<file path="src/rtl/pmult_result_queue.sv">
// Capture stage behind the two-stage pmult: issues credit, aligns early flags
// with the late result word, canonicalises specials and queues results.
module pmult_result_queue #(
    parameter int N     = 8,
    parameter int DEPTH = 4,
    parameter int CNT_W = 16
) (
    input  logic                     clk,
    input  logic                     reset,
    input  logic                     in_valid,
    output logic                     in_ready,
    input  logic [N-1:0]             mult_out,
    input  logic                     mult_pinf,
    input  logic                     mult_pzero,
    output logic                     out_valid,
    input  logic                     out_ready,
    output logic [N-1:0]             out_data,
    output logic                     out_inf,
    output logic                     out_zero,
    output logic [$clog2(DEPTH):0]   count,
    input  logic                     clear_stats,
    output logic [CNT_W-1:0]         inf_count,
    output logic [CNT_W-1:0]         zero_count,
    output logic                     err_overflow
);
    localparam int AW = $clog2(DEPTH);

    typedef struct packed {
        logic         inf;
        logic         zero;
        logic [N-1:0] data;
    } entry_t;

    logic [2:1]    vld_pipe;   // [1] = v1 (flags valid), [2] = v2 (out valid)
    logic [1:0]    flags;      // {pinf, pzero}
    logic [AW-1:0] wr_ptr, rd_ptr;
    entry_t        mem [DEPTH];
    entry_t        wr_ent, head;
    logic [AW+1:0] pending;
    logic          accept, full, wr_en, rd_en;

    // Credit counts in-flight pairs as occupied so the FIFO cannot overflow.
    assign pending  = (AW+2)'(count) + (AW+2)'(vld_pipe[1]) + (AW+2)'(vld_pipe[2]);
    assign in_ready = pending < (AW+2)'(DEPTH);
    assign accept   = in_valid & in_ready;

    assign wr_ent.inf  = flags[1];
    assign wr_ent.zero = flags[0] & ~flags[1];
    assign wr_ent.data = flags[1] ? {1'b1, {(N-1){1'b0}}} :
                         flags[0] ? '0 : mult_out;

    assign full      = count == (AW+1)'(DEPTH);
    assign wr_en     = vld_pipe[2] & ~full;
    assign out_valid = count != '0;
    assign rd_en     = out_valid & out_ready;

    assign head     = out_valid ? mem[rd_ptr] : '0;
    assign out_data = head.data;
    assign out_inf  = head.inf;
    assign out_zero = head.zero;

    always_ff @(posedge clk or posedge reset) begin
        if (reset) begin
            vld_pipe     <= '0;
            flags        <= '0;
            wr_ptr       <= '0;
            rd_ptr       <= '0;
            count        <= '0;
            inf_count    <= '0;
            zero_count   <= '0;
            err_overflow <= 1'b0;
        end else begin
            vld_pipe <= {vld_pipe[1], accept};
            if (vld_pipe[1])
                flags <= {mult_pinf, mult_pzero};
            if (wr_en)
                wr_ptr <= wr_ptr + 1'b1;
            if (rd_en)
                rd_ptr <= rd_ptr + 1'b1;
            case ({wr_en, rd_en})
                2'b10:   count <= count + 1'b1;
                2'b01:   count <= count - 1'b1;
                default: count <= count;
            endcase
            if (vld_pipe[2] & full)
                err_overflow <= 1'b1;
            if (clear_stats)
                inf_count <= '0;
            else if (wr_en & wr_ent.inf & ~&inf_count)
                inf_count <= inf_count + 1'b1;
            if (clear_stats)
                zero_count <= '0;
            else if (wr_en & wr_ent.zero & ~&zero_count)
                zero_count <= zero_count + 1'b1;
        end
    end

    // Storage needs no reset: the head is masked to zero while empty.
    always_ff @(posedge clk) begin
        if (wr_en)
            mem[wr_ptr] <= wr_ent;
    end

endmodule

</file>
<file path="config.mk">
export PLATFORM = asap7
export DESIGN_NAME = pmult_result_queue
export DESIGN_NICKNAME = d
export VERILOG_FILES = /design/src/rtl/pmult_result_queue.sv
export SDC_FILE = /design/constraint.sdc
export NUM_CORES = 1
export LEC_CHECK = 0
export BUFFER_PORTS_ARGS = -buffer_cell BUFx2_ASAP7_75t_R
export CORE_MARGIN = 3
export CORE_UTILIZATION = 60
export CORNER = TC
export CTS_BUF_LIST = BUFx8_ASAP7_75t_R
export CTS_CLUSTER_DIAMETER = 10
export CTS_CLUSTER_SIZE = 12
export DETAILED_ROUTE_END_ITERATION = 8
export PLACE_DENSITY = 0.84
export SLEW_MARGIN = 30
export SYNTH_ARGS = -nofsm -noshare
export SYNTH_HDL_FRONTEND = slang
export SYNTH_SLANG_ARGS = --single-unit
</file>
<file path="constraint.sdc">
# times in ps, capacitances in fF
create_clock -name clk -period 725 [get_ports clk]
set_input_delay 36.25 -clock clk [delete_from_list [all_inputs] [get_ports clk]]
set_output_delay 36.25 -clock clk [all_outputs]
set_load 0.5 [all_outputs]
</file>
==> results by group, run 1 <==
Yosys
  • Mapped Cells: between 400 and 500
  • Cell Area, Synth: 63.44 sq um
  • Synth Register Bits: 84
  • Synthesized area per cell: 0.1330 sq um
  • XOR/XNOR Fraction of Synth Area: 0.02275
  • Simple-Gate Fraction of Synth Area: 0.2393
  • Area leader, netlist: DFFASRHQNx1
  • Synth Warn #: 1
  • Async S/R FF share, synth: 0.5238
  • Compound-Gate Fraction of Synth Area: 0.2087
  • Yosys top cell area share: 0.2629
  • Seq/Total Area, Yosys: 0.4468
  • Adder-cell area share of the yosys netlist: 0.002068
  • Largest family of logic cells by synthesized area: simple AND/OR/NAND/NOR gates
  • Main flop type after synthesis: DFFASRHQNx1
  • Ranking of synthesized cells by area: DFFASRHQNx1 26%, DFFHQNx1 18%, AO21x1 6.5%, OA211x2 4.8%, INVx1 4.8%
  • Synth unique cells: 31

CTS
  • H-tree Lvls: 3
  • # hold bufs at CTS: 1
  • CTS tree: built
  • Worst skew pair latency: ~55 ps
  • Postcts setup bufs: 0
  • CTS buffer count: 9
  • Clock slew at reported path FFs: around 18 ps
  • Sink Count: 84
  • Cts repair resizes: 0
  • Root buffer cell: BUFx8
  • Clk buf depth: 2

Global routing
  • First-pass GRT wire length: roughly 2100 um
  • Gr usage total: 0.05954
  • Largest net degree at the start of global routing: 45
  • Vias in the first global route: 4148
  • GRT Residual Overflow: 0

Power and ir drop
  • Pwr Total: around 0.60 mW
  • Pwr/cell area: slightly above 8000 nW/um^2
  • Static leakage: 55.68 nW
  • Peak supply drop: 3.875 mV

STA
  • Period Utilization, post-route: 0.4758
  • Max Transition Viols Final: 0
  • Min Tclk post-route: between 300 and 400 ps
  • F_max: slightly below 3000 MHz
  • Hold Slack: 16.70 ps
  • RSZ-0062 raised after global routing: no
  • Tightest Pin Transition: ~190 ps
  • Hold Violations, Final: 0
  • Fin Clk Skew: 3.498 ps
  • Setup TNS: 0 ps
  • Final setup viols: 0
  • Slew headroom: 0.4025

Critical path
  • CP Launch Type: flip-flop
  • CP max FO: 38
  • CP Class: flip-flop to output port
  • Worst r2r src: count[0]
  • FF-to-FF setup slack: just under 400 ps
  • RR Endpoint: mem[0][4]
  • Worst Path Required: between 600 and 700 ps
  • CP Capture Type: output port
  • Worst EP arrival: 309 ps
  • Worst Reg-to-Reg Cells: 5

Floorplanning
  • Die Area: roughly 270 sq um
  • Die height: 16.28 um
  • Starting Density: 0.6222
  • Ports: 63
  • Die width: around 16 um
  • Core area: ~100 sq um
  • Row count: 37

Cells and area
  • Diode count: 0
  • Share of layout cells above drive strength 1: 0.3021
  • Area Growth Syn to Fin: 14.55%
  • Layout net count: ~590
  • Final Core Density: 0.7127

Drt
  • Post-detailed-routing wire length: between 1000 and 1500 um
  • Total vias in the final route: 4569
  • Antenna-violating nets left: 0
  • DRT iter0 DRCs: 121
  • WL/cell: 2.006 um
  • Via/cell ratio: 7.029
  • Residual DRC: 0
  • First-pass DRT Iterations: 2

Min path
  • Hold Path Depth: 3
  • Min-Delay Startpoint: in_valid
  • Hold WC Path Type: primary input to flip-flop
  • Hold Path Sink: vld_pipe[1]

Place
  • Routability-driven placement congestion ratio: roughly 0.53
  • Detailed placement HPWL: 967.6 um
  • IO Port Bufs: 62

Status
  • Status: complete, no violations

Run
  • Max cap viols: 0
-- sequential cells by signal (all words and copies together), names as in the netlist --
signal and cells:
rd_ptr 2, wr_ptr 2, err_overflow 1, mem 40, flags 2, inf_count 16, vld_pipe 2, zero_count 16
count 3
-- cell usage in the layout, fill, tap and decap left out, types with 4 or more instances in the layout --
| cell | netlist | final |
|---|---|---|
| NOR2x1 | 29 | 29 |
| OA211x2 | 26 | 26 |
| OAI21x1 | 7 | 7 |
| AO31x2 | 4 | 4 |
| AND4x1 | 10 | 10 |
| AND2x2 | 17 | 17 |
| DFFHQNx1 | 40 | 40 |
| AO21x1 | 47 | 47 |
| TIEHIx1 | 1 | 44 |
| AOI21x1 | 8 | 8 |
| INVx1 | 69 | 68 |
| OR3x1 | 23 | 23 |
| DFFASRHQNx1 | 44 | 44 |
| BUFx8 | 0 | 10 |
| OR4x1 | 14 | 14 |
| OA21x2 | 27 | 27 |
| BUFx2 | 20 | 65 |
| XNOR2x2 | 9 | 9 |
| NAND2x1 | 33 | 33 |
| AND3x1 | 26 | 26 |
-- critical path: stages (launching register included) --
cell	delay [ps]
DFFASRHQNx1	56
BUFx3	48
INVx1	47
NAND2x1	14
OA211x2	37
OA21x2	25
BUFx2	19
-- worst max-delay path by stage --
stage	slack, ps	startpoint	cells after the start	endpoint
after floorplan	438	zero_count[6]	5	zero_count[14]
after global placement	409	count[0]	4	mem[0][9]
after detailed placement	401	count[0]	4	mem[0][7]
after CTS	378	rd_ptr[0]	6	out_data[7]
after global routing	369	rd_ptr[0]	6	out_inf
final	380	rd_ptr[0]	6	out_data[7]
-- synth_stat cells (all sizes together), types with 10 or more instances --
master     instances
INV               70
NAND2             33
BUF               26
NOR2              29
OR3               23
AND4              10
AND3              27
OA211             26
AO21              47
DFFHQN            40
AND2              17
DFFASRHQN         44
OA21              27
OR4               15
-- logic make-up (layout without fill, tap and decap cells) --
group	Yosys count	after routing
AND/OR/NAND/NOR	163	163
adder cells (fa/ha/maj)	1	1
buffers and inverters	96	152
other	1	44
AO/OA/AOI/OAI	123	123
flip-flops	84	84
XOR/XNOR	9	9
-- report_power, final --
| group | switching (mW) | internal [mW] |
|---|---|---|
| sequential | 0.0431 | 0.193 |
| clock | 0.0537 | 0.0516 |
| combinational | 0.120 | 0.137 |
| total | 0.217 | 0.381 |
-- metrics by stage --
stage / worst slack (ps) / cells / instance area [sq um]
2_1_floorplan: 437.8 / 520 / 65.32
3_3_place_gp: 409.3 / 631 / 70.12
3_5_place_dp: 400.8 / 631 / 70.12
4_1_cts: 378.4 / 648 / 72.52
5_1_grt: 368.8 / 650 / 72.67
6_report: 380.1 / 650 / 72.67
-- layout make-up --
class	count	area, sq um
clock buffers	10	1.750
clock inverters	6	0.5832
fillers	548	29.29
inverters	70	3.091
multi-input cells	296	29.99
flip-flops and latches	84	28.34
well taps	74	2.158
tie cells	44	1.925
repair buffers	66	4.826
-- layer usage --
layer  vias to the layer above  global-route usage  routed length, um
M7                           -                   0                  0
M5                           0             0.01845                 45
M3                         316              0.1161                623
M6                           0                   0                  0
M2                        2460              0.1319                468
M1                        1749                   -                  -
M4                          44             0.02289                168
Note: power is estimated with default switching activity, not from simulation.
==> inputs of run 2 (changes only) <==
--- a/config.mk
+++ b/config.mk
@@ -5,15 +5,16 @@
 export SDC_FILE = /design/constraint.sdc
 export NUM_CORES = 1
 export LEC_CHECK = 0
+export ABC_AREA = 1
 export BUFFER_PORTS_ARGS = -buffer_cell BUFx2_ASAP7_75t_R
 export CORE_MARGIN = 3
-export CORE_UTILIZATION = 60
+export CORE_UTILIZATION = 55
 export CORNER = TC
 export CTS_BUF_LIST = BUFx8_ASAP7_75t_R
 export CTS_CLUSTER_DIAMETER = 10
 export CTS_CLUSTER_SIZE = 12
 export DETAILED_ROUTE_END_ITERATION = 8
-export PLACE_DENSITY = 0.84
+export PLACE_DENSITY = 0.8
 export SLEW_MARGIN = 30
 export SYNTH_ARGS = -nofsm -noshare
 export SYNTH_HDL_FRONTEND = slang
==> constraint.sdc (replaced) <==
# times in ps, capacitances in fF
create_clock -name clk -period 290 [get_ports clk]
set_input_delay 14.5 -clock clk [delete_from_list [all_inputs] [get_ports clk]]
set_output_delay 14.5 -clock clk [all_outputs]
set_load 0.5 [all_outputs]
==> run 2 against run 1 <==
  * First-iteration DRC count down 21%
  * Clock-buffer cell count unchanged
  * Combinational power grew to 2.7 times the previous value
  * Global-route usage fell by 0.15 points
  * Sequential share of layout area fell by 6.1 points
  * Highest routed layer unchanged
==> results by group, run 2 <==
Status
  • Status: complete, no violations (unchanged)

Critical path
  • Crit. Startpoint: zero_count[0] (was rd_ptr[0])
  • Worst r2r src: zero_count[0] (was count[0])
  • Cell Chain, Critical Path: NOR2x2 > NAND2x2 > NOR2x2 > NAND2x2 > NAND2x2 > INVx3 > AOI21x1 > NOR2x1 (was BUFx3 > INVx1 > NAND2x1 > OA211x2 > OA21x2 > BUFx2)
  • Worst Reg-to-Reg Cells: 8 (was 5)
  • Levels on crit path: 8 (was 6)
  • Critical path's top delay family: simple AND/OR/NAND/NOR gates (was buffers and inverters)
  • CP Buf/Inv Count: 1 (was 3)
  • Slowest-stage cell, CP: DFFASRHQNx1 (unchanged)
  • CP Class: flip-flop to flip-flop (was flip-flop to output port)
  • CP max FO: 9 (was 38)
  • CP Launch Type: flip-flop (unchanged)
  • CP Capture Type: flip-flop (was output port)
  • Worst EP arrival: 315 ps (was 309 ps)
  • Most used cell, CP: NAND2x2
  • Worst Path Required: 326 ps (was 689 ps)
  • Max incr delay on CP: 79 ps (was 56 ps)

Floorplanning
  • Row count: 42 (was 37)
  • Core area: 131.7 sq um (was 102.0 sq um)
  • Die Area: 311.1 sq um (was 265.1 sq um)
  • Die height: 17.64 um (was 16.28 um)
  • Starting Density: 0.5659 (was 0.6222)
  • Die width: 17.64 um (was 16.28 um)
  • Ports: 63 (unchanged)

Global routing
  • GRT Residual Overflow: 0 (unchanged)
  • First-pass GRT wire length: 2315 um (was 2079 um)
  • Largest net degree at the start of global routing: 45 (unchanged)
  • Vias in the first global route: 4833 (was 4148)
  • Gr usage total: 0.05802 (was 0.05954)

Yosys
  • Synth unique cells: 23 (was 31)
  • Most numerous cell in the Yosys netlist: INVx1 (unchanged)
  • Synth Register Bits: 84 (unchanged)
  • Synthesized area per cell: 0.1240 sq um (was 0.1330 sq um)
  • Main flop type after synthesis: DFFASRHQNx1 (unchanged)
  • Yosys top cell area share: 0.2239 (was 0.2629)
  • Ranking of synthesized cells by area: DFFASRHQNx1 22%, DFFHQNx1 16%, AO21x1 10%, NOR2x1 10%, OAI21x1 8.3% (was DFFASRHQNx1 26%, DFFHQNx1 18%, AO21x1 6.5%, OA211x2 4.8%, INVx1 4.8%)
  • Area leader, netlist: DFFASRHQNx1 (unchanged)
  • Synth Warn #: 1 (unchanged)
  • Mapped Cells: 601 (was 477)
  • Seq/Total Area, Yosys: 0.3804 (was 0.4468)
  • Cell Area, Synth: 74.50 sq um (was 63.44 sq um)
  • Synth cell count leaders: 93 x INVx1, 88 x AO21x1, 85 x NOR2x1, 59 x NAND2x1, 53 x OAI21x1 (was 69 x INVx1, 47 x AO21x1, 44 x DFFASRHQNx1, 40 x DFFHQNx1, 33 x NAND2x1)
  • Async S/R FF share, synth: 0.5238 (unchanged)

CTS
  • Clk buf depth: 2 (unchanged)
  • CTS tree: built (unchanged)
  • Clock slew at reported path FFs: 18 ps (about the same)
  • Sink Count: 84 (unchanged)
  • Worst skew pair latency: 56 ps (was 55 ps)
  • Root buffer cell: BUFx8 (unchanged)
  • CTS buffer count: 9 (unchanged)
  • H-tree Lvls: 3 (unchanged)

Cells and area
  • Fill cell count: 731 (was 548)
  • Most common cell after layout, fill and taps aside: INVx1 (unchanged)
  • Final Core Density: 0.6535 (was 0.7127)
  • Diode count: 0 (unchanged)
  • Share of layout cells above drive strength 1: 0.2370 (was 0.3021)
  • Area Growth Syn to Fin: 15.48% (was 14.55%)
  • Fin cells: 814 (was 650)
  • Max FFs per register: 40 (unchanged)
  • Largest registers: mem: 40 flops, inf_count: 16 flops, zero_count: 16 flops (unchanged)
  • Multi-input logic area: 38.96 sq um (was 29.99 sq um)
  • Storage element area: 28.34 sq um (unchanged)
  • Reg with most FFs: mem (unchanged)
  • Layout net count: 741 (was 586)
  • Most frequent cells in the layout: 93 x INVx1, 88 x AO21x1, 84 x NOR2x1, 70 x BUFx2, 59 x NAND2x1 (was 68 x INVx1, 65 x BUFx2, 47 x AO21x1, 44 x DFFASRHQNx1, 44 x TIEHIx1)
  • Final instance area: 86.04 sq um (was 72.67 sq um)

Place
  • IO Port Bufs: 62 (unchanged)
  • Routability-driven placement congestion ratio: 0.5575 (was 0.5318)
  • Detailed placement HPWL: 1152 um (was 967.6 um)
  • Placed cells: 786 (was 631)
  • Placement Cell Area: 82.70 sq um (was 70.12 sq um)
  • Setup WS pre-CTS: -3.033 ps (was 400.8 ps)

STA
  • Setup ws final: 10.81 ps (was 380.1 ps)
  • Final setup viols: 0 (unchanged)
  • Fin Clk Skew: 4.548 ps (was 3.498 ps)
  • Period Utilization, post-route: 0.9627
  • Min Tclk post-route: about 280 ps
  • Tightest Pin Transition: 140.0 ps (was 191.2 ps)
  • RSZ-0062 raised after global routing: yes (was no)
  • Hold Violations, Final: 0 (unchanged)
  • Max Transition Viols Final: 0 (unchanged)
  • Slew headroom: 0.5624 (was 0.4025)
  • F_max: 3582 MHz

Min path
  • Min-Delay Startpoint: clear_stats (was in_valid)
  • Hold WC Path Type: primary input to flip-flop (unchanged)
  • Hold Path Depth: 3 (unchanged)

Drt
  • WL M4: 154 um (was 168 um)
  • First-pass DRT Iterations: 4 (was 2)
  • Antenna-violating nets left: 0 (unchanged)
  • WL/cell: 1.818 um (was 2.006 um)
  • DRT iter0 DRCs: 96 (was 121)
  • M2 wire length: 563 um (was 468 um)
  • Total vias in the final route: 5151 (was 4569)
  • Residual DRC: 0 (unchanged)
  • Via/cell ratio: 6.328 (was 7.029)
  • Routed length on M3: 723 um (was 623 um)
  • Post-detailed-routing wire length: 1480 um (was 1304 um)

Power and ir drop
  • Peak supply drop: 8.230 mV (was 3.875 mV)
  • Static leakage: 67.18 nW (was 55.68 nW)
  • Pwr Total: 1.488 mW (was 0.5988 mW)
  • Pwr/cell area: 17290 nW/um^2 (was 8240 nW/um^2)

Run
  • Max cap viols: 0 (unchanged)
run 2: cell count changes in the layout (fill, tap and decap cells not counted), sizes merged, moves of 10 or more:
cell   change
NOR2      +63
BUF       +34
AND3      -27
OA21      -21
OA211     -26
AO21      +41
INV       +25
NAND3     +10
AND4      -10
AOI21     +15
OAI21     +46
NAND2     +35
OR4       -15
run 2: layer usage:
layer	part of all wire	GRT usage	vias up
M7	0	0	-
M2	0.38	0.1256	2776
M4	0.10	0.02526	55
M1	-	-	2084
M3	0.49	0.1146	236
M6	0	0	0
M5	0.026	0.01650	0
run 2: metrics by stage:
step	hold slack (ps)	TNS, ps
floorplan	21.28	0
global placement	38.12	0
detailed placement	38.27	-14.10
CTS	1.158	0
global route	5.216	0
finish	4.602	0
run 2: cell type report:
| cell class | count | share of cell area |
|---|---|---|
| clock buffers | 10 | 0.02034 |
| clock inverters | 5 | 0.004406 |
| inverters | 96 | 0.04965 |
| multi-input cells | 391 | 0.4528 |
| flip-flops and latches | 84 | 0.3294 |
| well taps | 84 | 0.02847 |
| tie cells | 44 | 0.02237 |
| repair buffers | 100 | 0.09253 |
run 2: report_power, final:
group | total, mW | switching, mW | internal, mW
combinational | 0.697 | 0.369 | 0.328
clock | 0.248 | 0.124 | 0.124
sequential | 0.542 | 0.0713 | 0.471
run 2: path summary, 6_finish.rpt:
check                                      to  slack [ps]
worst max-delay path            zero_count[9]          11
worst min-delay path             inf_count[4]           5
worst max register to register  zero_count[9]          11
worst min register to register      wr_ptr[1]          62
max in group asynchronous       zero_count[2]         233
min in group asynchronous         vld_pipe[1]          16
run 2: cells by family (layout without fill, tap and decap cells):
kind of cell,count (synthesis),count (layout),share of synthesized area
other,1,44,0.0005871
XOR/XNOR,9,9,0.01937
buffers and inverters,125,211,0.09687
flip-flops,84,84,0.3804
AO/OA/AOI/OAI,170,170,0.2305
AND/OR/NAND/NOR,212,212,0.2722
run 2: tightest hold or removal path: cells and delay by family:
| kind | cells | cell delay [ps] |
|---|---|---|
| compound gates | 2 | 31 |
| buf+inv | 1 | 27 |
run 2: what timing repair did:
action / in CTS / in global routing
gates cloned: 0 / 0
pin swaps: 1 / 2
setup buffers: 0 / 5
endpoints found under the hold margin: 4 / 1
endpoints found under the setup margin: 10 / 32
resized for setup: 1 / 2
hold buffers: 7 / 1
